[config.mk]
export PLATFORM = asap7
export DESIGN_NAME = pcpi_nibble_sequencer_flat
export DESIGN_NICKNAME = d
export VERILOG_FILES = /design/src/rtl/pcpi_nibble_sequencer_pkg.sv /design/src/rtl/pcpi_nibble_sequencer_if.sv /design/src/rtl/pcpi_nibble_sequencer_bit_sync.sv /design/src/rtl/pcpi_nibble_sequencer.sv /design/src/flat_wrapper.sv
export SDC_FILE = /design/constraint.sdc
export NUM_CORES = 1
export LEC_CHECK = 0
export BUFFER_PORTS_ARGS = -buffer_cell BUFx2_ASAP7_75t_R
export CAP_MARGIN = 20
export CORE_MARGIN = 1.2
export CORE_UTILIZATION = 40
export CORNER = TC
export DETAILED_ROUTE_END_ITERATION = 12
export SYNTH_ARGS = -nofsm -noshare
export SYNTH_HDL_FRONTEND = slang
export SYNTH_HIERARCHICAL = 1
export SYNTH_MINIMUM_KEEP_SIZE = 0
export SYNTH_SLANG_ARGS = --single-unit
[constraint.sdc]
# times in ps, capacitances in fF
create_clock -name clk -period 640 [get_ports clk]
set_input_delay 96 -clock clk [delete_from_list [all_inputs] [get_ports clk]]
set_output_delay 96 -clock clk [all_outputs]
set_load 0.5 [all_outputs]
[src/rtl/pcpi_nibble_sequencer_pkg.sv]
// pcpi_seq_pkg: shared state encoding and widths for the PCPI nibble sequencer
package pcpi_seq_pkg;
  typedef enum logic [2:0] {LOAD_WAIT, LOAD_REL, ISSUE, OUT_SHOW, OUT_REL} state_e;
  localparam int NIBBLES = 8;
  localparam int NIB_W = 4;
  localparam int INSN_W = 32;
  localparam int CNT_W = 3;
  localparam int TMO_W = 8;
endpackage

[src/rtl/pcpi_nibble_sequencer_if.sv]
// pcpi_nibble_sequencer_if: host nibble handshakes, PCPI bus and status lines
interface pcpi_nibble_sequencer_if;
  import pcpi_seq_pkg::*;
  logic nib_valid;
  logic [NIB_W-1:0] nib_data;
  logic nib_ack;
  logic res_valid;
  logic [NIB_W-1:0] res_data;
  logic res_ack;
  logic pcpi_valid;
  logic [INSN_W-1:0] pcpi_insn;
  logic pcpi_ready;
  logic pcpi_wr;
  logic pcpi_wait;
  logic [INSN_W-1:0] pcpi_rd;
  logic busy;
  logic done;
  logic err;
  modport slave (
    input nib_valid, nib_data, res_ack, pcpi_ready, pcpi_wr, pcpi_wait, pcpi_rd,
    output nib_ack, res_valid, res_data, pcpi_valid, pcpi_insn, busy, done, err
  );
  modport master (
    output nib_valid, nib_data, res_ack, pcpi_ready, pcpi_wr, pcpi_wait, pcpi_rd,
    input nib_ack, res_valid, res_data, pcpi_valid, pcpi_insn, busy, done, err
  );
endinterface

[src/rtl/pcpi_nibble_sequencer_bit_sync.sv]
// bit_sync: multi-flop synchronizer for an asynchronous single-bit input
module bit_sync #(
  parameter int STAGES = 2
) (
  input  logic clk,
  input  logic rst_n,
  input  logic d_i,
  output logic q_o
);
  logic [STAGES-1:0] sync_q;
  // shift the raw input through the flop chain
  always_ff @(posedge clk or negedge rst_n)
    if (!rst_n) sync_q <= '0;
    else sync_q <= {sync_q[STAGES-2:0], d_i};
  assign q_o = sync_q[STAGES-1];
endmodule

[src/rtl/pcpi_nibble_sequencer.sv]
// pcpi_nibble_sequencer: nibble-serial host bridge that issues and retires PCPI instructions
module pcpi_nibble_sequencer
  import pcpi_seq_pkg::*;
#(
  parameter int SYNC_STAGES = 2,
  parameter int TIMEOUT_CYCLES = 64
) (
  input logic clk,
  input logic rst_n,
  pcpi_nibble_sequencer_if.slave bus
);
  localparam logic [TMO_W-1:0] TMO_LAST = TMO_W'(TIMEOUT_CYCLES - 1);
  localparam logic [CNT_W-1:0] CNT_LAST = CNT_W'(NIBBLES - 1);
  state_e state_q, state_d;
  logic [CNT_W-1:0] cnt_q, cnt_d;
  logic [TMO_W-1:0] tmo_q, tmo_d;
  logic [INSN_W-1:0] insn_q, insn_d, sh_q, sh_d;
  logic ack_q, ack_d, pv_q, pv_d, rv_q, rv_d, done_q, done_d, err_q, err_d;
  logic nv_s, ra_s;
  bit_sync #(.STAGES(SYNC_STAGES)) u_nv_sync (.clk(clk), .rst_n(rst_n), .d_i(bus.nib_valid), .q_o(nv_s));
  bit_sync #(.STAGES(SYNC_STAGES)) u_ra_sync (.clk(clk), .rst_n(rst_n), .d_i(bus.res_ack), .q_o(ra_s));
  assign bus.nib_ack = ack_q;
  assign bus.pcpi_valid = pv_q;
  assign bus.pcpi_insn = insn_q;
  assign bus.res_valid = rv_q;
  assign bus.res_data = sh_q[NIB_W-1:0];
  assign bus.done = done_q;
  assign bus.err = err_q;
  assign bus.busy = !(state_q == LOAD_WAIT && cnt_q == '0);
  // state and datapath registers; reset discards any partial transaction
  always_ff @(posedge clk or negedge rst_n)
    if (!rst_n) begin
      state_q <= LOAD_WAIT;
      cnt_q <= '0;
      tmo_q <= '0;
      insn_q <= '0;
      sh_q <= '0;
      ack_q <= 1'b0;
      pv_q <= 1'b0;
      rv_q <= 1'b0;
      done_q <= 1'b0;
      err_q <= 1'b0;
    end else begin
      state_q <= state_d;
      cnt_q <= cnt_d;
      tmo_q <= tmo_d;
      insn_q <= insn_d;
      sh_q <= sh_d;
      ack_q <= ack_d;
      pv_q <= pv_d;
      rv_q <= rv_d;
      done_q <= done_d;
      err_q <= err_d;
    end
  // load, issue with watchdog, and result unload sequencing
  always_comb begin
    state_d = state_q;
    cnt_d = cnt_q;
    tmo_d = tmo_q;
    insn_d = insn_q;
    sh_d = sh_q;
    ack_d = ack_q;
    pv_d = pv_q;
    rv_d = rv_q;
    done_d = 1'b0;
    err_d = err_q;
    case (state_q)
      LOAD_WAIT: if (nv_s) begin
        insn_d[{cnt_q, 2'b00} +: NIB_W] = bus.nib_data;
        ack_d = 1'b1;
        err_d = (cnt_q == '0) ? 1'b0 : err_q;
        state_d = LOAD_REL;
      end
      LOAD_REL: if (!nv_s) begin
        ack_d = 1'b0;
        cnt_d = (cnt_q == CNT_LAST) ? '0 : cnt_q + 1'b1;
        state_d = (cnt_q == CNT_LAST) ? ISSUE : LOAD_WAIT;
        pv_d = (cnt_q == CNT_LAST);
        tmo_d = '0;
      end
      ISSUE: begin
        tmo_d = bus.pcpi_wait ? '0 : tmo_q + 1'b1;
        if (bus.pcpi_ready) begin
          pv_d = 1'b0;
          sh_d = bus.pcpi_wr ? bus.pcpi_rd : sh_q;
          rv_d = bus.pcpi_wr;
          done_d = !bus.pcpi_wr;
          state_d = bus.pcpi_wr ? OUT_SHOW : LOAD_WAIT;
        end else if (!bus.pcpi_wait && tmo_q == TMO_LAST) begin
          pv_d = 1'b0;
          err_d = 1'b1;
          done_d = 1'b1;
          state_d = LOAD_WAIT;
        end
      end
      OUT_SHOW: if (ra_s) begin
        rv_d = 1'b0;
        state_d = OUT_REL;
      end
      OUT_REL: if (!ra_s) begin
        cnt_d = (cnt_q == CNT_LAST) ? '0 : cnt_q + 1'b1;
        done_d = (cnt_q == CNT_LAST);
        sh_d = (cnt_q == CNT_LAST) ? sh_q : sh_q >> NIB_W;
        rv_d = (cnt_q != CNT_LAST);
        state_d = (cnt_q == CNT_LAST) ? LOAD_WAIT : OUT_SHOW;
      end
      default: state_d = LOAD_WAIT;
    endcase
  end
endmodule

[src/flat_wrapper.sv]
// flat-port wrapper written by rule: the top's interface ports become plain ports
module pcpi_nibble_sequencer_flat import pcpi_seq_pkg::*;
#(
  parameter int SYNC_STAGES = 2,
  parameter int TIMEOUT_CYCLES = 64
)
  (clk, rst_n, bus_nib_valid, bus_nib_data, bus_res_ack, bus_pcpi_ready, bus_pcpi_wr, bus_pcpi_wait, bus_pcpi_rd, bus_nib_ack, bus_res_valid, bus_res_data, bus_pcpi_valid, bus_pcpi_insn, bus_busy, bus_done, bus_err);
  pcpi_nibble_sequencer_if bus_i ();
  input logic clk;
  input logic rst_n;
  input wire logic [$bits(bus_i.nib_valid)-1:0] bus_nib_valid;
  input wire logic [$bits(bus_i.nib_data)-1:0] bus_nib_data;
  input wire logic [$bits(bus_i.res_ack)-1:0] bus_res_ack;
  input wire logic [$bits(bus_i.pcpi_ready)-1:0] bus_pcpi_ready;
  input wire logic [$bits(bus_i.pcpi_wr)-1:0] bus_pcpi_wr;
  input wire logic [$bits(bus_i.pcpi_wait)-1:0] bus_pcpi_wait;
  input wire logic [$bits(bus_i.pcpi_rd)-1:0] bus_pcpi_rd;
  output wire logic [$bits(bus_i.nib_ack)-1:0] bus_nib_ack;
  output wire logic [$bits(bus_i.res_valid)-1:0] bus_res_valid;
  output wire logic [$bits(bus_i.res_data)-1:0] bus_res_data;
  output wire logic [$bits(bus_i.pcpi_valid)-1:0] bus_pcpi_valid;
  output wire logic [$bits(bus_i.pcpi_insn)-1:0] bus_pcpi_insn;
  output wire logic [$bits(bus_i.busy)-1:0] bus_busy;
  output wire logic [$bits(bus_i.done)-1:0] bus_done;
  output wire logic [$bits(bus_i.err)-1:0] bus_err;
  assign bus_i.nib_valid = bus_nib_valid;
  assign bus_i.nib_data = bus_nib_data;
  assign bus_i.res_ack = bus_res_ack;
  assign bus_i.pcpi_ready = bus_pcpi_ready;
  assign bus_i.pcpi_wr = bus_pcpi_wr;
  assign bus_i.pcpi_wait = bus_pcpi_wait;
  assign bus_i.pcpi_rd = bus_pcpi_rd;
  assign bus_nib_ack = bus_i.nib_ack;
  assign bus_res_valid = bus_i.res_valid;
  assign bus_res_data = bus_i.res_data;
  assign bus_pcpi_valid = bus_i.pcpi_valid;
  assign bus_pcpi_insn = bus_i.pcpi_insn;
  assign bus_busy = bus_i.busy;
  assign bus_done = bus_i.done;
  assign bus_err = bus_i.err;
  pcpi_nibble_sequencer #(.SYNC_STAGES(SYNC_STAGES), .TIMEOUT_CYCLES(TIMEOUT_CYCLES)) u_core (.clk(clk), .rst_n(rst_n), .bus(bus_i));
endmodule
[asap7_excerpts/config.mk]
# Some lines of asap7/config.mk
# A value set with ?= is a default, which the design's own settings replace.
export DONT_USE_CELLS          = *x1p*_ASAP7* *xp*_ASAP7*
export DONT_USE_CELLS          += SDF* ICG*
export PLACE_DENSITY ?= 0.60
export MIN_ROUTING_LAYER       ?= M2
export MIN_CLK_ROUTING_LAYER   ?= M4
export MAX_ROUTING_LAYER       ?= M7
[asap7_excerpts/tech.lef]
# Some lines of asap7/lef/asap7_tech_1x_201209.lef
LAYER M2
  TYPE ROUTING ;
  DIRECTION HORIZONTAL ;
  WIDTH 0.018 ;
  PITCH 0.045 0.036 ;
END M2
LAYER M3
  TYPE ROUTING ;
  DIRECTION VERTICAL ;
  PITCH 0.036 ;
  WIDTH 0.018 ;
END M3
LAYER M4
  TYPE ROUTING ;
  DIRECTION HORIZONTAL ;
  PITCH 0.048 ;
  WIDTH 0.024 ;
END M4
LAYER M5
  TYPE ROUTING ;
  DIRECTION VERTICAL ;
  PITCH 0.048 ;
  WIDTH 0.024 ;
END M5
LAYER M6
  TYPE ROUTING ;
  DIRECTION HORIZONTAL ;
  PITCH 0.064 ;
  WIDTH 0.032 ;
END M6
LAYER M7
  TYPE ROUTING ;
  DIRECTION VERTICAL ;
  PITCH 0.064 ;
  WIDTH 0.032 ;
  TYPE ROUTING ;
  DIRECTION VERTICAL ;
END M7
# Some lines of asap7/lef/asap7sc7p5t_28_R_1x_220121a.lef
SITE asap7sc7p5t
  CLASS CORE ;
  SIZE 0.054 BY 0.270 ;
END asap7sc7p5t
[asap7_excerpts/setRC.tcl]
# Some lines of asap7/setRC.tcl
# Resistance in kohm and capacitance in fF, per um of wire. Final timing uses extracted values instead.
set_layer_rc -layer M2 -resistance 4.62311E-02 -capacitance 1.84542E-01
set_layer_rc -layer M3 -resistance 3.63251E-02 -capacitance 1.53955E-01
set_layer_rc -layer M4 -resistance 2.03083E-02 -capacitance 1.89434E-01
set_layer_rc -layer M5 -resistance 1.93005E-02 -capacitance 1.71593E-01
set_layer_rc -layer M6 -resistance 1.18619E-02 -capacitance 1.76146E-01
set_layer_rc -layer M7 -resistance 1.25311E-02 -capacitance 1.47030E-01
set_wire_rc -signal -resistance 3.23151E-02 -capacitance 1.73323E-01
set_wire_rc -clock -resistance 5.13971E-02 -capacitance 1.44549E-01
[asap7_excerpts/cells.lib]
/* An excerpt, not the whole library; the values are those that the flow read. It holds, for a
   selection of cell families, the type with the most instances after synthesis (run 1). It also
   covers part of the worst setup path after synthesis (run 1). Some of that path's arcs have their
   delay table, in full. Where several tables fit an arc's edges, the slowest sets its delay; tables
   that set no delay on this path are left out. Units and nominal conditions, the same in each file,
   are given once. Other cells, attributes and tables are omitted. */
/* asap7/lib/NLDM/asap7sc7p5t_AO_RVT_TT_nldm_211120.lib.gz */
library (asap7sc7p5t_AO_RVT_TT_nldm_211120) {
  delay_model : table_lookup;
  capacitive_load_unit (1,ff);
  leakage_power_unit : "1pW";
  time_unit : "1ps";
  voltage_unit : "1V";
  input_threshold_pct_fall : 50;
  input_threshold_pct_rise : 50;
  nom_temperature : 25;
  nom_voltage : 0.7;
  output_threshold_pct_fall : 50;
  output_threshold_pct_rise : 50;
  slew_lower_threshold_pct_fall : 10;
  slew_lower_threshold_pct_rise : 10;
  slew_upper_threshold_pct_fall : 90;
  slew_upper_threshold_pct_rise : 90;
  operating_conditions (PVT_0P7V_25C) {
    process : 1;
    temperature : 25;
    voltage : 0.7;
  }
  cell (AOI21x1_ASAP7_75t_R) {
    area : 0.11664;
    leakage_power () {
      value : 126.959;
    }
    pin (Y) {
      direction : output;
      function : "(!A1 * !B) + (!A2 * !B)";
      max_capacitance : 23.04;
    }
    pin (A1) {
      direction : input;
      capacitance : 1.11252;
    }
    pin (A2) {
      direction : input;
      capacitance : 0.963289;
    }
    pin (B) {
      direction : input;
      capacitance : 1.13437;
    }
  }
}
/* asap7/lib/NLDM/asap7sc7p5t_INVBUF_RVT_TT_nldm_220122.lib.gz */
library (asap7sc7p5t_INVBUF_RVT_TT_nldm_211120) {
  lu_table_template (delay_template_7x7_x1) {
    variable_1 : input_net_transition;
    variable_2 : total_output_net_capacitance;
  }
  cell (BUFx6f_ASAP7_75t_R) {
    area : 0.1458;
    pin (Y) {
      direction : output;
      function : "A";
      max_capacitance : 184.32;
      timing () {
        related_pin : "A";
        timing_sense : positive_unate;
        timing_type : combinational;
        cell_fall (delay_template_7x7_x1) {
          index_1 ("5, 10, 20, 40, 80, 160, 320");
          index_2 ("2.88, 5.76, 11.52, 23.04, 46.08, 92.16, 184.32");
          values ( \
            "15.8558, 18.1043, 21.8641, 28.5753, 41.4033, 66.7055, 117.228", \
            "17.6858, 19.9362, 23.7036, 30.4251, 43.2495, 68.5685, 119.083", \
            "21.2604, 23.4789, 27.2467, 33.9522, 46.7578, 72.028, 122.543", \
            "27.2737, 29.6023, 33.501, 40.2615, 53.0502, 78.4474, 128.971", \
            "35.5785, 38.1133, 42.1747, 49.1103, 61.9839, 87.2891, 137.748", \
            "46.8189, 49.6562, 54.0969, 61.3466, 74.2953, 99.6163, 150.213", \
            "62.2754, 65.5446, 70.569, 78.3292, 91.6669, 116.761, 167" \
          );
        }
      }
    }
    pin (A) {
      direction : input;
      capacitance : 1.20287;
    }
  }
  cell (INVx1_ASAP7_75t_R) {
    area : 0.04374;
    leakage_power () {
      value : 51.1588;
    }
    pin (Y) {
      direction : output;
      function : "!A";
      max_capacitance : 46.08;
    }
    pin (A) {
      direction : input;
      capacitance : 0.619928;
    }
  }
}
/* asap7/lib/NLDM/asap7sc7p5t_OA_RVT_TT_nldm_211120.lib.gz */
library (asap7sc7p5t_OA_RVT_TT_nldm_211120) {
  lu_table_template (delay_template_7x7_x1) {
    variable_1 : input_net_transition;
    variable_2 : total_output_net_capacitance;
  }
  cell (OA33x2_ASAP7_75t_R) {
    area : 0.1458;
    pin (Y) {
      direction : output;
      function : "(A1 * B1) + (A1 * B2) + (A1 * B3) + (A2 * B1) + (A2 * B2) + (A2 * B3) + (A3 * B1) + (A3 * B2) + (A3 * B3)";
      max_capacitance : 92.16;
      timing () {
        related_pin : "A1";
        timing_sense : positive_unate;
        timing_type : combinational;
        when : "(!A2 * !A3 * B1 * B2 * !B3)";
        cell_fall (delay_template_7x7_x1) {
          index_1 ("5, 10, 20, 40, 80, 160, 320");
          index_2 ("1.44, 2.88, 5.76, 11.52, 23.04, 46.08, 92.16");
          values ( \
            "40.9179, 45.4081, 52.4552, 63.9802, 84.1141, 122.153, 197.179", \
            "42.0699, 46.5603, 53.6208, 65.1339, 85.2657, 123.303, 198.342", \
            "44.0577, 48.5452, 55.6027, 67.1099, 87.2593, 125.298, 200.329", \
            "47.9837, 52.4708, 59.5259, 71.0361, 91.1847, 129.234, 204.26", \
            "54.806, 59.3918, 66.5039, 78.1672, 98.3579, 136.429, 211.436", \
            "65.4476, 70.2961, 77.7502, 89.6994, 110.217, 148.447, 223.454", \
            "81.7453, 86.9934, 94.9482, 107.385, 128.336, 166.744, 241.912" \
          );
        }
      }
    }
    pin (A1) {
      direction : input;
      capacitance : 0.515753;
    }
    pin (A2) {
      direction : input;
      capacitance : 0.48583;
    }
    pin (A3) {
      direction : input;
      capacitance : 0.550441;
    }
    pin (B1) {
      direction : input;
      capacitance : 0.548862;
    }
    pin (B2) {
      direction : input;
      capacitance : 0.529477;
    }
    pin (B3) {
      direction : input;
      capacitance : 0.585068;
    }
  }
}
/* asap7/lib/NLDM/asap7sc7p5t_SEQ_RVT_TT_nldm_220123.lib */
library (asap7sc7p5t_SEQ_RVT_TT_nldm_220123) {
  cell (DFFASRHQNx1_ASAP7_75t_R) {
    area : 0.37908;
    leakage_power () {
      value : 288.555;
    }
    pin (QN) {
      direction : output;
      function : "IQN";
      max_capacitance : 46.08;
    }
    pin (CLK) {
      direction : input;
      capacitance : 0.462899;
    }
    pin (D) {
      direction : input;
      capacitance : 0.561679;
    }
    pin (RESETN) {
      direction : input;
      capacitance : 0.73979;
    }
    pin (SETN) {
      direction : input;
      capacitance : 1.07945;
    }
    ff (IQN,IQNN) {
      clear : "!SETN";
      clocked_on : "CLK";
      next_state : "!D";
      preset : "!RESETN";
    }
  }
}
/* asap7/lib/NLDM/asap7sc7p5t_SIMPLE_RVT_TT_nldm_211120.lib.gz */
library (asap7sc7p5t_SIMPLE_RVT_TT_nldm_211120) {
  cell (NAND2x1_ASAP7_75t_R) {
    area : 0.08748;
    leakage_power () {
      value : 91.2355;
    }
    pin (Y) {
      direction : output;
      function : "(!A) + (!B)";
      max_capacitance : 46.08;
    }
    pin (A) {
      direction : input;
      capacitance : 0.990183;
    }
    pin (B) {
      direction : input;
      capacitance : 0.990331;
    }
  }
  cell (NOR2x1_ASAP7_75t_R) {
    area : 0.08748;
    leakage_power () {
      value : 82.0628;
    }
    pin (Y) {
      direction : output;
      function : "(!A * !B)";
      max_capacitance : 46.08;
    }
    pin (A) {
      direction : input;
      capacitance : 1.00136;
    }
    pin (B) {
      direction : input;
      capacitance : 1.01718;
    }
  }
}
# Word level (Yosys, flattened, before mapping)
# Index checks and enable logic that the tools add are counted.
# Widths: inputs -> output; s select.
[totals]
reg_bits = 87
input_bits = 43
elab_cells = 100
[op_classes]
n_addsub = 3
eq_ne = 18
shift = 2
n_mux = 43
n_reduce_logical = 22
[ops]
columns = ["op", "n"]
rows = [
  ["$mux 32", 4],
  ["$pmux 32 s2", 1],
  ["$bwmux 32", 1],
  ["$shift 4x7->32 const A", 1],
  ["$shiftx 4x7->32", 1],
  ["$mux 3", 9],
  ["$ne 2x2->1 const B", 9],
  ["$mux 8", 2],
  ["$pmux 8 s2", 1],
  ["$mux 1", 15],
  ["$pmux 3 s5", 1],
  ["$reduce_and 5->1", 3],
  ["$reduce_bool 2->1", 5],
  ["$reduce_and 3->1", 3],
  ["$add 8x1->8 const B", 1],
  ["$eq 8x6->1 const B", 1],
  ["$pmux 1 s2", 4],
  ["$neg 5->7", 1],
  ["$eq 3x2->1 const B", 2],
  ["$eq 3x3->1 const B", 2],
  ["$logic_not 3->1", 2],
  ["$mux 2", 3],
  ["$pmux 3 s2", 1],
  ["$reduce_and 2->1", 2],
  ["10 further kinds", 13],
]

# Logic depth before layout (Yosys ltp)
# Gate-level depths: netlist (run 1).
[depth]
word_depth = 5
depth_mapped = 8
ltp_nobuf = 6

# Modules after synthesis
# The synthesis (run 1) kept the hierarchy.
[by_module_without_submodules]
columns = ["mod", "n_inst", "cells_each", "area_per_inst_um2", "seq_area_each_um2"]
rows = [
  ["pcpi_nibble_sequencer", 1, 430, 62.913, 31.464],
  ["bit_sync", 2, 5, 0.948, 0.758],
]

# Worst setup path after synthesis (run 1)
# OpenSTA, ideal clock, no wires.
[synth_path]
path_kind = "register to register"
from = "register u_core.state_q[2]"
to = "register u_core.sh_q[19]"
setup_ps = 24.1
arrival_time_ps = 243.1
required_time_ps = 615.9
path_slack_ps = 372.8
path_stages_with_launch = 7
path_buffers = 3
synth_period_minus_slack_ps = 267.2
path_cell_list = "DFFASRHQNx1 BUFx6f OA33x2 AO21x1 BUFx3 BUFx3 AOI21x1"
[synth_between]
elab_chain_cells = 3
elab_cells_between_ends = 9
classes_between = "6 x eq/ne; 1 x mux; 2 x reduce/logical"
[synth_rtl]
columns = ["element", "line", "rtl"]
rows = [
  ["start: declaration", "pcpi_nibble_sequencer.sv:14", "state_e state_q, state_d;"],
  ["start signal: assignment", "pcpi_nibble_sequencer.sv:44", "state_q <= state_d;"],
  ["$eq 3x3->1 or $eq 3x2->1 (tied branches)", "pcpi_nibble_sequencer.sv:67", "case (state_q)"],
  ["$ne 2x2->1 (no line) or $reduce_bool 2->1 (tied branches)", "-", ""],
  ["$reduce_and 5->1 (no line)", "-", ""],
  ["end signal: assignment", "pcpi_nibble_sequencer.sv:37", "sh_q <= '0;"],
  ["end signal: assignment", "pcpi_nibble_sequencer.sv:48", "sh_q <= sh_d;"],
  ["end: declaration", "pcpi_nibble_sequencer.sv:17", "logic [INSN_W-1:0] insn_q, insn_d, sh_q, sh_d;"],
]
# Parallel ways exist; a longest one is shown, timed or not.
# A chain may end at the register's enable or synchronous reset.

# Worst setup path after layout (run 1)
[layout_path]
from = "register u_core.state_q[0]"
to = "register u_core.cnt_q[2]"
[layout_between]
elab_chain_cells = 3
elab_cells_between_ends = 7
classes_between = "4 x eq/ne; 1 x mux; 2 x reduce/logical"
[layout_rtl]
columns = ["element", "line", "rtl"]
rows = [
  ["$eq 3x1->1 or $eq 3x3->1 (tied branches)", "pcpi_nibble_sequencer.sv:67", ""],
  ["$ne 2x2->1 (no line) or $reduce_bool 2->1 (tied branches)", "-", ""],
  ["$reduce_and 3->1 (no line)", "-", ""],
  ["end signal: assignment", "pcpi_nibble_sequencer.sv:45", "cnt_q <= cnt_d;"],
  ["end: declaration", "pcpi_nibble_sequencer.sv:15", "logic [CNT_W-1:0] cnt_q, cnt_d;"],
]
# Parallel ways exist; a longest one is shown, timed or not.

# Cells and area after synthesis (run 1), for the excerpt's cell types
[synth_cell_usage]
columns = ["cell_type", "n", "area_um2"]
rows = [
  ["DFFASRHQNx1", 87, 32.980],
  ["INVx1", 63, 2.756],
  ["NAND2x1", 43, 3.762],
  ["NOR2x1", 37, 3.237],
  ["AOI21x1", 35, 4.082],
  ["BUFx6f", 9, 1.312],
  ["OA33x2", 1, 0.146],
  ["other types (32)", 165, 16.534],
  ["all cells", 440, 64.808],
]

# Worst setup path after synthesis (run 1), arc by arc
# OpenSTA, ideal clock, no wires.
[synth_launch]
path_kind = "register to register"
launch_clock_arrival_ps = 0.0
[synth_arcs]
columns = ["cell_type", "arc", "edges", "input_transition_ps", "fanout", "load_fF", "arc_delay_ps", "t_out_ps"]
rows = [
  ["DFFASRHQNx1", "CLK->QN", "rise->fall", 0.0, 5, 4.74, 74.2, 74.2],
  ["BUFx6f", "A->Y", "fall->fall", 50.0, 10, 6.02, 31.9, 106.1],
  ["OA33x2", "A1->Y", "fall->fall", 13.0, 4, 2.64, 46.4, 152.5],
  ["AO21x1", "B->Y", "fall->fall", 21.4, 1, 0.63, 24.5, 177.0],
  ["BUFx3", "A->Y", "fall->fall", 9.5, 6, 3.64, 21.4, 198.4],
  ["BUFx3", "A->Y", "fall->fall", 12.9, 10, 9.91, 30.2, 228.6],
  ["AOI21x1", "A2->Y", "fall->rise", 26.5, 1, 0.56, 14.5, 243.1],
]
[synth_path_end]
arrival_time_ps = 243.1
required_time_ps = 615.9
path_slack_ps = 372.8

==> Flow_metrics.wiki, run 1 <==
{| class="wikitable"
! Metric !! Value
|-
| Setup Total Neg Slack || 0 ps
|-
| Unique cell type count in the Yosys netlist || 39
|-
| Number of buffer cells added on primary ports || 84
|-
| Count of placed standard cells in the final layout, fillers left out || 686
|-
| Horizontal die dimension || 15.1 um
|-
| Placement Cell Area || 74.3 sq um
|-
| Flop-to-flop setup slack || 238 ps
|-
| Critical Path, Cell by Cell || NAND2x2, OR2x2, OA22x2, OR3x1, XNOR2x1
|-
| Headroom to the max-slew limit || 23.4%
|-
| Fill cell count || 866
|-
| Final routed wire length divided by cell count || 1.83 um
|-
| Wire length of the first global-routing pass || 2050 um
|-
| Post-cts gate resize count || 0
|-
| Maximum number of pins on one net before global-route repair || 58
|-
| Routed vias/inst || 6.39
|-
| Kind of capture point of the worst setup path || flip-flop
|-
| Endpoint required time on the critical path || 690 ps
|-
| Fraction of the yosys area taken by sequential cells || 50.9%
|-
| Post-Synthesis Cells || 440
|-
| Total routing resource utilization after global routing || 6.92%
|-
| Number of remaining DRC errors || 0
|-
| Placed wire-length estimate || 879 um
|-
| Post-synth design cell area || 64.8 sq um
|-
| Number of post-CTS setup repair buffers || 0
|-
| Commonest cells in the netlist || DFFASRHQNx1, INVx1, NAND2x1
|-
| Library cell occupying the most area in the post-synthesis netlist || DFFASRHQNx1
|-
| Flops & latches, synth || 87
|-
| Number of global-route vias before repair || 4087
|-
| Maximum single-stage delay on the critical path || 119 ps
|-
| Clock Sink Count || 87
|-
| Status || completed
|-
| Clock buffers created by TritonCTS || 9
|-
| I/O pin count || 85
|-
| Share of the cycle needed by the critical path after routing || 62.9%
|-
| Worst Setup Start Kind || flip-flop
|-
| Detailed-routing iteration count for the pre-antenna-repair pass || 3
|-
| Clock H-tree levels || 3
|-
| CTS tree || done
|-
| Area share of the leading cell type in the synthesized netlist || 50.9%
|-
| Final antenna-violating net count || 0
|-
| Average size of a mapped cell || 0.147 sq um
|-
| Tightest Hold Check Type || primary input to flip-flop
|-
| Iteration-0 DRC count of the detailed router || 168
|-
| Root Driver || BUFx4
|-
| Area of all placed cells without fillers || 76.2 sq um
|-
| Synth async-reset ratio || 100%
|-
| Maximum fanout along the worst path || 57
|-
| Area grow syn2layout || 17.5%
|-
| Number of diodes added for antenna fixing || 0
|-
| Height of the die || 15.1 um
|-
| Count of final setup violators || 0
|-
| Total number of vias || 4385
|-
| Share of final-layout standard cells stronger than drive strength 1 || 27.8%
|-
| Clock transition at the register clock pins on the worst setup and hold paths after CTS || 29 ps
|-
| Leading post-synthesis cells by cell area || DFFASRHQNx1, AOI21x1, NAND2x1
|-
| Insertion delay of the later-clocked pin in the worst-skew pair || 66 ps
|-
| Type of the worst setup path || flip-flop to flip-flop
|-
| Aggregate routed wire length || 1260 um
|-
| Final RePlAce weighted congestion || 0.532
|-
| RSZ-0062 raised after global routing || false
|-
| Total instance count after detailed placement || 670
|-
| Post-layout minimum cycle time || 402 ps
|-
| Predominant post-synthesis flop cell || DFFASRHQNx1
|-
| Critical Path Slowest Stage Cell || OR2x2
|-
| YS warnings || 35
|-
| Core region area || 157 sq um
|-
| FP Rows || 46
|-
| Clock tree skew after final layout || 4.63 ps
|-
| Post-CTS Hold Fix Bufs || 0
|-
| Worst EP arrival || 452 ps
|-
| Most used standard cell by instance count after synthesis || DFFASRHQNx1
|-
| Max Slew Vio Count || 0
|-
| Slew at the pin closest to its max-slew limit || 245 ps
|-
| Global route overflow || 0
|-
| Number of hold violations in the final report || 0
|-
| Max Buffers Root-to-Sink || 2
|-
| Effective utilization at floorplan || 41.3%
|-
| P per Cell Area || 8480 nW/um^2
|-
| Area of the die || 229 sq um
|-
| LEAKAGE || 48.2 nW
|-
| Max-cap violations || 0
|-
| NumNets Final || 632
|-
| Maximum ir drop on the vdd rail || 1.61 mV
|-
| Peak Freq || 2.48 GHz
|-
| Worst slack on hold paths || 26.3 ps
|}
## logic make-up after synthesis
| kind of cell | share of synthesized area, % |
|---|---|
| XOR/XNOR | 0.765 |
| flip-flops | 50.9 |
| AO/OA/AOI/OAI | 21.7 |
| buffers and inverters | 9.54 |
| other | 0.202 |
| AND/OR/NAND/NOR | 16.9 |
## area by class of cell
cell class | count | area [sq um] | share of cell area, %
Clock buffer | 10 | 1.09 | 1.44
Clock inverter | 6 | 0.729 | 0.957
Inverter | 67 | 3.05 | 4.00
Multi-Input combinational cell | 251 | 25.5 | 33.5
Sequential cell | 87 | 33.0 | 43.3
Tap cell | 92 | 2.68 | 3.52
Tie cell | 87 | 3.81 | 5.00
Timing Repair Buffer | 86 | 6.31 | 8.29
## worst paths after layout
kind                                            start                    endpoint  depth (start not counted)
max                                 u_core/state_q[0]             u_core/cnt_q[2]                          5
min                                     bus_nib_valid  u_core/u_nv_sync/sync_q[0]                          1
max reg2reg                         u_core/state_q[0]             u_core/cnt_q[2]                          5
min reg2reg                u_core/u_ra_sync/sync_q[0]  u_core/u_ra_sync/sync_q[1]                          1
max in group asynchronous                       rst_n              u_core/sh_q[5]                          2
min in group asynchronous                       rst_n             u_core/sh_q[19]                          1
## cell usage in the layout (no fill, tap or decap), types with 3 or more instances in the layout
master	Yosys	final
INVx3	4	8
AOI21x1	35	35
OA211x2	30	30
OAI21x1	4	4
OA21x2	12	12
BUFx3	7	3
BUFx4	0	9
AND3x1	11	11
NOR2x1	37	37
NAND2x1	43	43
INVx1	63	63
DFFASRHQNx1	87	87
BUFx2	15	83
AND2x2	6	6
AO22x1	3	3
OR3x1	7	7
AO21x1	35	35
AND4x1	4	4
TIEHIx1	3	87
## power by group
| group | internal (mW) | total (mW) | switching, mW |
|---|---|---|---|
| clock | 0.0355 | 0.0950 | 0.0595 |
| combinational | 0.130 | 0.249 | 0.119 |
| sequential | 0.241 | 0.302 | 0.0610 |
| total | 0.406 | 0.646 | 0.239 |
## routing by layer
metal,GRT usage [%],wire length [um],part of all wire (%),vias to the layer above
M1,-,-,-,1648
M2,16.4,521,42,2440
M3,12.6,582,46,245
M4,2.43,103,8.2,52
M5,2.63,48,3.8,0
M6,0,0,0,0
M7,0,0,0,-
## state kept, by name, summed over array words and instances (netlist names)
register	flops
u_core/bus.nib_ack	1
u_core/state_q	3
u_core/cnt_q	3
u_core/u_ra_sync/sync_q	2
u_core/bus.err	1
u_core/u_nv_sync/sync_q	2
u_core/bus.pcpi_valid	1
u_core/bus.done	1
u_core/bus.pcpi_insn	32
u_core/tmo_q	8
u_core/sh_q	32
u_core/bus.res_valid	1
## stage by stage
step | utilization (%) | worst slack, ps | total power, mW
after floorplan | - | 373 | 0.507
after CTS | 48.5 | 233 | 0.650
after detailed placement | 47.4 | 231 | 0.557
after global placement | 47.4 | 234 | 0.555
after global routing | 48.5 | 218 | 0.674
final | 48.5 | 238 | 0.646
## critical path: cells and delay by family (launching register included)
kind,cells,cell delay (ps)
xor+xnor,1,23
compound gates,1,60
flops,1,117
simple gates,3,183
(Power assumes the default switching activity.)
==> run 2, diff against run 1 <==
clock period = 390 ps   (was 640 ps; I/O delays follow)
==> Flow_metrics.wiki, run 2 (synthesized netlist as in run 1, its figures left out) <==
{| class="wikitable"
! Metric !! Value
|-
| Status || completed (unchanged)
|-
| Height of the die || 15.1 um (unchanged)
|-
| Depth of the worst register-to-register path || 5 (unchanged)
|-
| Largest delay contributor family on the critical path || flip-flops (was simple AND/OR/NAND/NOR gates)
|-
| Number of cells on the critical path || 5 (unchanged)
|-
| M2 WL || 527 um (was 521 um)
|-
| Setup Slack @ Placement || 75.7 ps (was 231 ps)
|-
| Number of buffer cells added on primary ports || 84 (unchanged)
|-
| Number of hold violations in the final report || 0 (unchanged)
|-
| Kind of capture point of the worst setup path || output port (was flip-flop)
|-
| Critical Path, Cell by Cell || BUFx3, AND3x1, AND4x1, INVx1, BUFx2 (was NAND2x2, OR2x2, OA22x2, OR3x1, XNOR2x1)
|-
| Detailed-routing iteration count for the pre-antenna-repair pass || 4 (was 3)
|-
| FP Rows || 46 (unchanged)
|-
| Effective utilization at floorplan || 41.3% (unchanged)
|-
| Post-layout minimum cycle time || 354 ps
|-
| Global route overflow || 0 (unchanged)
|-
| Max Slew Vio Count || 0 (unchanged)
|-
| Iteration-0 DRC count of the detailed router || 131 (was 168)
|-
| Highest-count cells in the layout ignoring fill and taps || DFFASRHQNx1, TIEHIx1, BUFx2 (unchanged)
|-
| Wire length of the first global-routing pass || 2030 um (was 2050 um)
|-
| NumNets Final || 640 (was 632)
|-
| Core region area || 157 sq um (unchanged)
|-
| Max Buffers Root-to-Sink || 2 (unchanged)
|-
| LEAKAGE || 49.9 nW (was 48.2 nW)
|-
| Root Driver || BUFx4 (unchanged)
|-
| Worst path bufs/invs || 3 (was 0)
|-
| End-of-flow core utilization || 49.1% (was 48.5%)
|-
| M3 wire length || 597 um (was 582 um)
|-
| Tightest Hold Check Type || primary input to async pin (was primary input to flip-flop)
|-
| Share of final-layout standard cells stronger than drive strength 1 || 28.7% (was 27.8%)
|-
| CTS tree || done (unchanged)
|-
| Worst Setup Start Kind || flip-flop (unchanged)
|-
| Clock H-tree levels || 3 (unchanged)
|-
| I/O pin count || 85 (unchanged)
|-
| Placement Cell Area || 75.0 sq um (was 74.3 sq um)
|-
| Setup Total Neg Slack || 0 ps (unchanged)
|-
| Total routing resource utilization after global routing || 6.85% (was 6.92%)
|-
| Aggregate routed wire length || 1260 um (about the same)
|-
| Count of final setup violators || 0 (unchanged)
|-
| Maximum number of pins on one net before global-route repair || 58 (unchanged)
|-
| Number of diodes added for antenna fixing || 0 (unchanged)
|-
| Peak Freq || 2.82 GHz
|-
| Final RePlAce weighted congestion || 0.530 (was 0.532)
|-
| Type of the worst setup path || flip-flop to output port (was flip-flop to flip-flop)
|-
| Max-cap violations || 0 (unchanged)
|-
| Area of all placed cells without fillers || 77.0 sq um (was 76.2 sq um)
|-
| Area of the die || 229 sq um (unchanged)
|-
| Slew at the pin closest to its max-slew limit || 175 ps (was 245 ps)
|-
| Clock transition at the register clock pins on the worst setup and hold paths after CTS || 27 ps (was 29 ps)
|-
| Endpoint required time on the critical path || 332 ps (was 690 ps)
|-
| Maximum fanout along the worst path || 9 (was 57)
|-
| Routed vias/inst || 6.40 (was 6.39)
|-
| Wire length on M4 || 98 um (was 103 um)
|-
| Number of global-route vias before repair || 4094 (was 4087)
|-
| Maximum ir drop on the vdd rail || 3.15 mV (was 1.61 mV)
|-
| Area grow syn2layout || 18.8% (was 17.5%)
|-
| Clock buffers created by TritonCTS || 9 (unchanged)
|-
| RSZ-0062 raised after global routing || false (unchanged)
|-
| Post-cts gate resize count || 0 (unchanged)
|-
| Worst path setup slack after routing || 35.9 ps (was 238 ps)
|-
| Number of remaining DRC errors || 0 (unchanged)
|-
| Clock tree skew after final layout || 4.30 ps (was 4.63 ps)
|-
| Placed wire-length estimate || 894 um (was 879 um)
|-
| Horizontal die dimension || 15.1 um (unchanged)
|-
| Total number of vias || 4441 (was 4385)
|-
| P per Cell Area || 14100 nW/um^2 (was 8480 nW/um^2)
|-
| Critical Path Slowest Stage Cell || DFFASRHQNx1 (was OR2x2)
|-
| Worst slack on hold paths || 6.25 ps (was 26.3 ps)
|-
| Worst EP arrival || 296 ps (was 452 ps)
|-
| Final antenna-violating net count || 0 (unchanged)
|-
| Clock Sink Count || 87 (unchanged)
|-
| Final routed wire length divided by cell count || 1.82 um (was 1.83 um)
|-
| Insertion delay of the later-clocked pin in the worst-skew pair || 65 ps (was 66 ps)
|-
| Maximum single-stage delay on the critical path || 95 ps (was 119 ps)
|-
| Share of the cycle needed by the critical path after routing || 90.8%
|-
| Headroom to the max-slew limit || 45.3% (was 23.4%)
|}
[run 2: cell types whose count changed in the layout (fill, tap and decap cells not counted)]
cell | before | now
BUFx3 | 3 | 7
INVx3 | 8 | 5
BUFx10 | 0 | 2
BUFx6f | 0 | 2
BUFx2 | 83 | 86
INVx6 | 1 | 0
INVx5 | 0 | 2
CKINVDCx5p33 | 1 | 0
[run 2: path summary, 6_finish.rpt]
kind,start,endpoint,slack (ps)
setup / recovery,u_core/state_q[0],bus_busy,36
hold / removal,rst_n,u_core/sh_q[15],6
setup reg to reg,u_core/state_q[0],u_core/sh_q[20],70
hold reg to reg,u_core/u_nv_sync/sync_q[0],u_core/u_nv_sync/sync_q[1],49
max in group asynchronous,rst_n,u_core/bus.pcpi_insn[30],263
min in group clk,bus_nib_valid,u_core/u_nv_sync/sync_q[0],8
[run 2: final cells by class]
cell class / count / area [sq um]
clock buffers: 13 / 1.57
clock inverters: 3 / 0.277
fillers: 851 / 80.0
inverters: 67 / 3.05
multi-input cells: 251 / 25.5
flip-flops and latches: 87 / 33.0
well taps: 92 / 2.68
tie cells: 87 / 3.81
repair buffers: 94 / 7.10
[run 2: metal layers]
layer	vias to the layer above	part of all wire (%)	GRT usage (%)
M6	0	0	0
M3	243	47	12.6
M1	1664	-	-
M4	52	7.8	2.12
M7	-	0	0
M2	2482	42	16.5
M5	0	3.1	2.48
[run 2: per-stage QoR]
| step | cells | power, mW |
|---|---|---|
| final | 694 | 1.08 |
| after global routing | 694 | 1.13 |
| after CTS | 694 | 1.09 |
| after detailed placement | 676 | 0.923 |
| after global placement | 676 | 0.918 |
| after floorplan | 524 | 0.832 |
[run 2: worst register-to-register path: cells and delay by family, from the launching register on]
kind / cells / stage delay, ps
AOI/OAI and AO/OA: 4 / 173
DFF: 1 / 95
and+or+nand+nor: 1 / 33
[run 2: report_power, final]
group	switching [mW]	leakage [nW]	total, mW	internal [mW]
logic	0.211	32.5	0.432	0.220
clock network	0.0923	2.33	0.171	0.0783
registers	0.0863	15.0	0.481	0.395
total	0.390	49.9	1.08	0.694
[run 2: timing repair]
action | 4_1_cts | 5_1_grt
endpoints found under the hold margin | 2 | 0
setup buffers | 0 | 0
setup endpoints to repair | 0 | 0
hold buffers | 2 | 0
==> run 3, diff against run 2 <==
GPL_ROUTABILITY_DRIVEN = 0   (was not set)
MAX_ROUTING_LAYER = M5   (was not set)
==> Flow_metrics.wiki, run 3 (synthesized netlist as in run 1, its figures left out) <==
{| class="wikitable"
! Metric !! Value
|-
| Maximum ir drop on the vdd rail || 2.69 mV (was 3.15 mV)
|-
| Worst EP arrival || 294 ps (was 296 ps)
|-
| Core region area || 157 sq um (unchanged)
|-
| Area of the die || 229 sq um (unchanged)
|-
| Reg-to-Reg Start || u_core/state_q[0] (unchanged)
|-
| FP Rows || 46 (unchanged)
|-
| Total routing resource utilization after global routing || 8.82% (was 6.85%)
|-
| Aggregate routed wire length || 1250 um (was 1260 um)
|-
| Setup Total Neg Slack || 0 ps (unchanged)
|-
| Fill cell count || 852 (was 851)
|-
| Final routed wire length divided by cell count || 1.81 um (was 1.82 um)
|-
| RSZ-0062 raised after global routing || false (unchanged)
|-
| Status || completed (unchanged)
|-
| Routed vias/inst || 6.22 (was 6.40)
|-
| Headroom to the max-slew limit || 46.4% (was 45.3%)
|-
| Max Buffers Root-to-Sink || 2 (unchanged)
|-
| Startpoint of the worst setup timing path || u_core/state_q[0] (unchanged)
|-
| Placed wire-length estimate || 892 um (was 894 um)
|-
| LEAKAGE || 49.5 nW (was 49.9 nW)
|-
| Post-layout minimum cycle time || 352 ps (was 354 ps)
|-
| Effective utilization at floorplan || 41.3% (unchanged)
|-
| Clock buffers created by TritonCTS || 9 (unchanged)
|-
| Number of buffer cells added on primary ports || 84 (unchanged)
|-
| Clock H-tree levels || 3 (unchanged)
|-
| Type of the worst setup path || flip-flop to output port (unchanged)
|-
| Area of all placed cells without fillers || 76.7 sq um (was 77.0 sq um)
|-
| Min-Delay Endpoint || u_core/u_nv_sync/sync_q[0]
|-
| Wire length of the first global-routing pass || 2000 um (was 2030 um)
|-
| NumNets Final || 640 (unchanged)
|-
| Clock tree skew after final layout || 4.78 ps (was 4.30 ps)
|-
| Total instance count after detailed placement || 676 (unchanged)
|-
| Global route overflow || 0 (unchanged)
|-
| Highest-count cells in the layout ignoring fill and taps || DFFASRHQNx1, TIEHIx1, BUFx2 (unchanged)
|-
| Detailed-routing iteration count for the pre-antenna-repair pass || 4 (unchanged)
|-
| CTS tree || done (unchanged)
|-
| Iteration-0 DRC count of the detailed router || 216 (was 131)
|-
| I/O pin count || 85 (unchanged)
|-
| Maximum fanout along the worst path || 9 (unchanged)
|-
| Reg-to-Reg End || u_core/bus.pcpi_insn[20] (was u_core/sh_q[20])
|-
| Clock Sink Count || 87 (unchanged)
|-
| Number of global-route vias before repair || 4037 (was 4094)
|-
| Insertion delay of the later-clocked pin in the worst-skew pair || 65 ps (about the same)
|-
| Max-cap violations || 0 (unchanged)
|-
| Hold_sp || bus_nib_valid
|-
| Area grow syn2layout || 18.3% (was 18.8%)
|-
| Tightest Hold Check Type || primary input to flip-flop (was primary input to async pin)
|-
| Flop-to-flop setup slack || 71 ps (was 70 ps)
|-
| Maximum number of pins on one net before global-route repair || 58 (unchanged)
|-
| Worst Setup Start Kind || flip-flop (unchanged)
|-
| Slew at the pin closest to its max-slew limit || 171 ps (was 175 ps)
|-
| Peak Freq || 2.84 GHz (was 2.82 GHz)
|-
| Height of the die || 15.1 um (unchanged)
|-
| Share of the cycle needed by the critical path after routing || 90.4% (was 90.8%)
|-
| Worst path setup slack after routing || 37.5 ps (was 35.9 ps)
|-
| Depth of the worst register-to-register path || 6 (was 5)
|-
| Max Slew Vio Count || 0 (unchanged)
|-
| Root Driver || BUFx4 (unchanged)
|-
| Cell depth of the worst hold path || 2
|-
| Total number of vias || 4301 (was 4441)
|-
| Number of hold violations in the final report || 0 (unchanged)
|-
| Placement Cell Area || 75.0 sq um (unchanged)
|-
| Kind of capture point of the worst setup path || output port (unchanged)
|-
| Count of placed standard cells in the final layout, fillers left out || 692 (was 694)
|-
| Share of final-layout standard cells stronger than drive strength 1 || 28.5% (was 28.7%)
|-
| Clock transition at the register clock pins on the worst setup and hold paths after CTS || 25 ps (was 27 ps)
|-
| Endpoint required time on the critical path || 332 ps (about the same)
|-
| Number of remaining DRC errors || 0 (unchanged)
|-
| Setup Slack @ Placement || 75.7 ps (about the same)
|-
| Horizontal die dimension || 15.1 um (unchanged)
|-
| Count of final setup violators || 0 (unchanged)
|-
| Number of diodes added for antenna fixing || 0 (unchanged)
|-
| P per Cell Area || 13900 nW/um^2 (was 14100 nW/um^2)
|-
| Final antenna-violating net count || 0 (unchanged)
|}
-- run 3: worst max-delay path by stage --
stage | to | slack (ps) | cells past startpoint
floorplan | u_core/sh_q[19] | 123 | 6
global placement | u_core/sh_q[12] | 77 | 5
detailed placement | u_core/bus.pcpi_insn[20] | 76 | 6
CTS | bus_busy | 35 | 5
global route | bus_busy | 25 | 5
finish | bus_busy | 38 | 5
-- run 3: what timing repair did --
action	in CTS	in global routing
resized for setup	0	0
endpoints found under the hold margin	2	0
setup buffers	0	0
hold buffers	2	0
-- run 3: metrics by stage --
step | utilization [%] | total power, mW | hold slack, ps
6_report | 48.9 | 1.07 | 9.22
5_1_grt | 48.9 | 1.11 | 3.96
4_1_cts | 48.9 | 1.07 | 6.71
3_5_place_dp | 47.8 | 0.922 | 52.0
3_3_place_gp | 47.8 | 0.918 | 51.8
2_1_floorplan | - | 0.832 | 37.3
-- run 3: layout make-up --
cell class	instances	area, sq um	area share (%)
sequential	87	33.0	43.0
timing repair buffer	94	7.10	9.26
tap	92	2.68	3.50
tie	87	3.81	4.96
inverter	67	3.05	3.97
clock inverter	2	0.190	0.247
multi-input combinational	251	25.5	33.3
clock buffer	12	1.37	1.79
-- run 3: report_power, final --
group | switching, mW | internal, mW | leakage (nW)
registers | 0.0856 | 0.395 | 15.0
logic | 0.212 | 0.220 | 32.5
clock network | 0.0863 | 0.0662 | 1.92
total | 0.383 | 0.682 | 49.5
-- run 3: worst max-delay path: stages (launching register included) --
cell         delay (ps)
DFFASRHQNx1          95
BUFx3                42
AND3x1               31
AND4x1               33
INVx1                 9
BUFx2                19
-- run 3: per-layer routing --
| metal | wire length, um | global-route usage, % | part of all wire, % | up-vias |
|---|---|---|---|---|
| M4 | 72 | 1.69 | 5.8 | 49 |
| M6 | 0 | - | 0 | 0 |
| M1 | - | - | - | 1662 |
| M7 | 0 | - | 0 | - |
| M3 | 582 | 12.3 | 47 | 206 |
| M2 | 545 | 16.8 | 44 | 2384 |
| M5 | 49 | 2.66 | 3.9 | 0 |
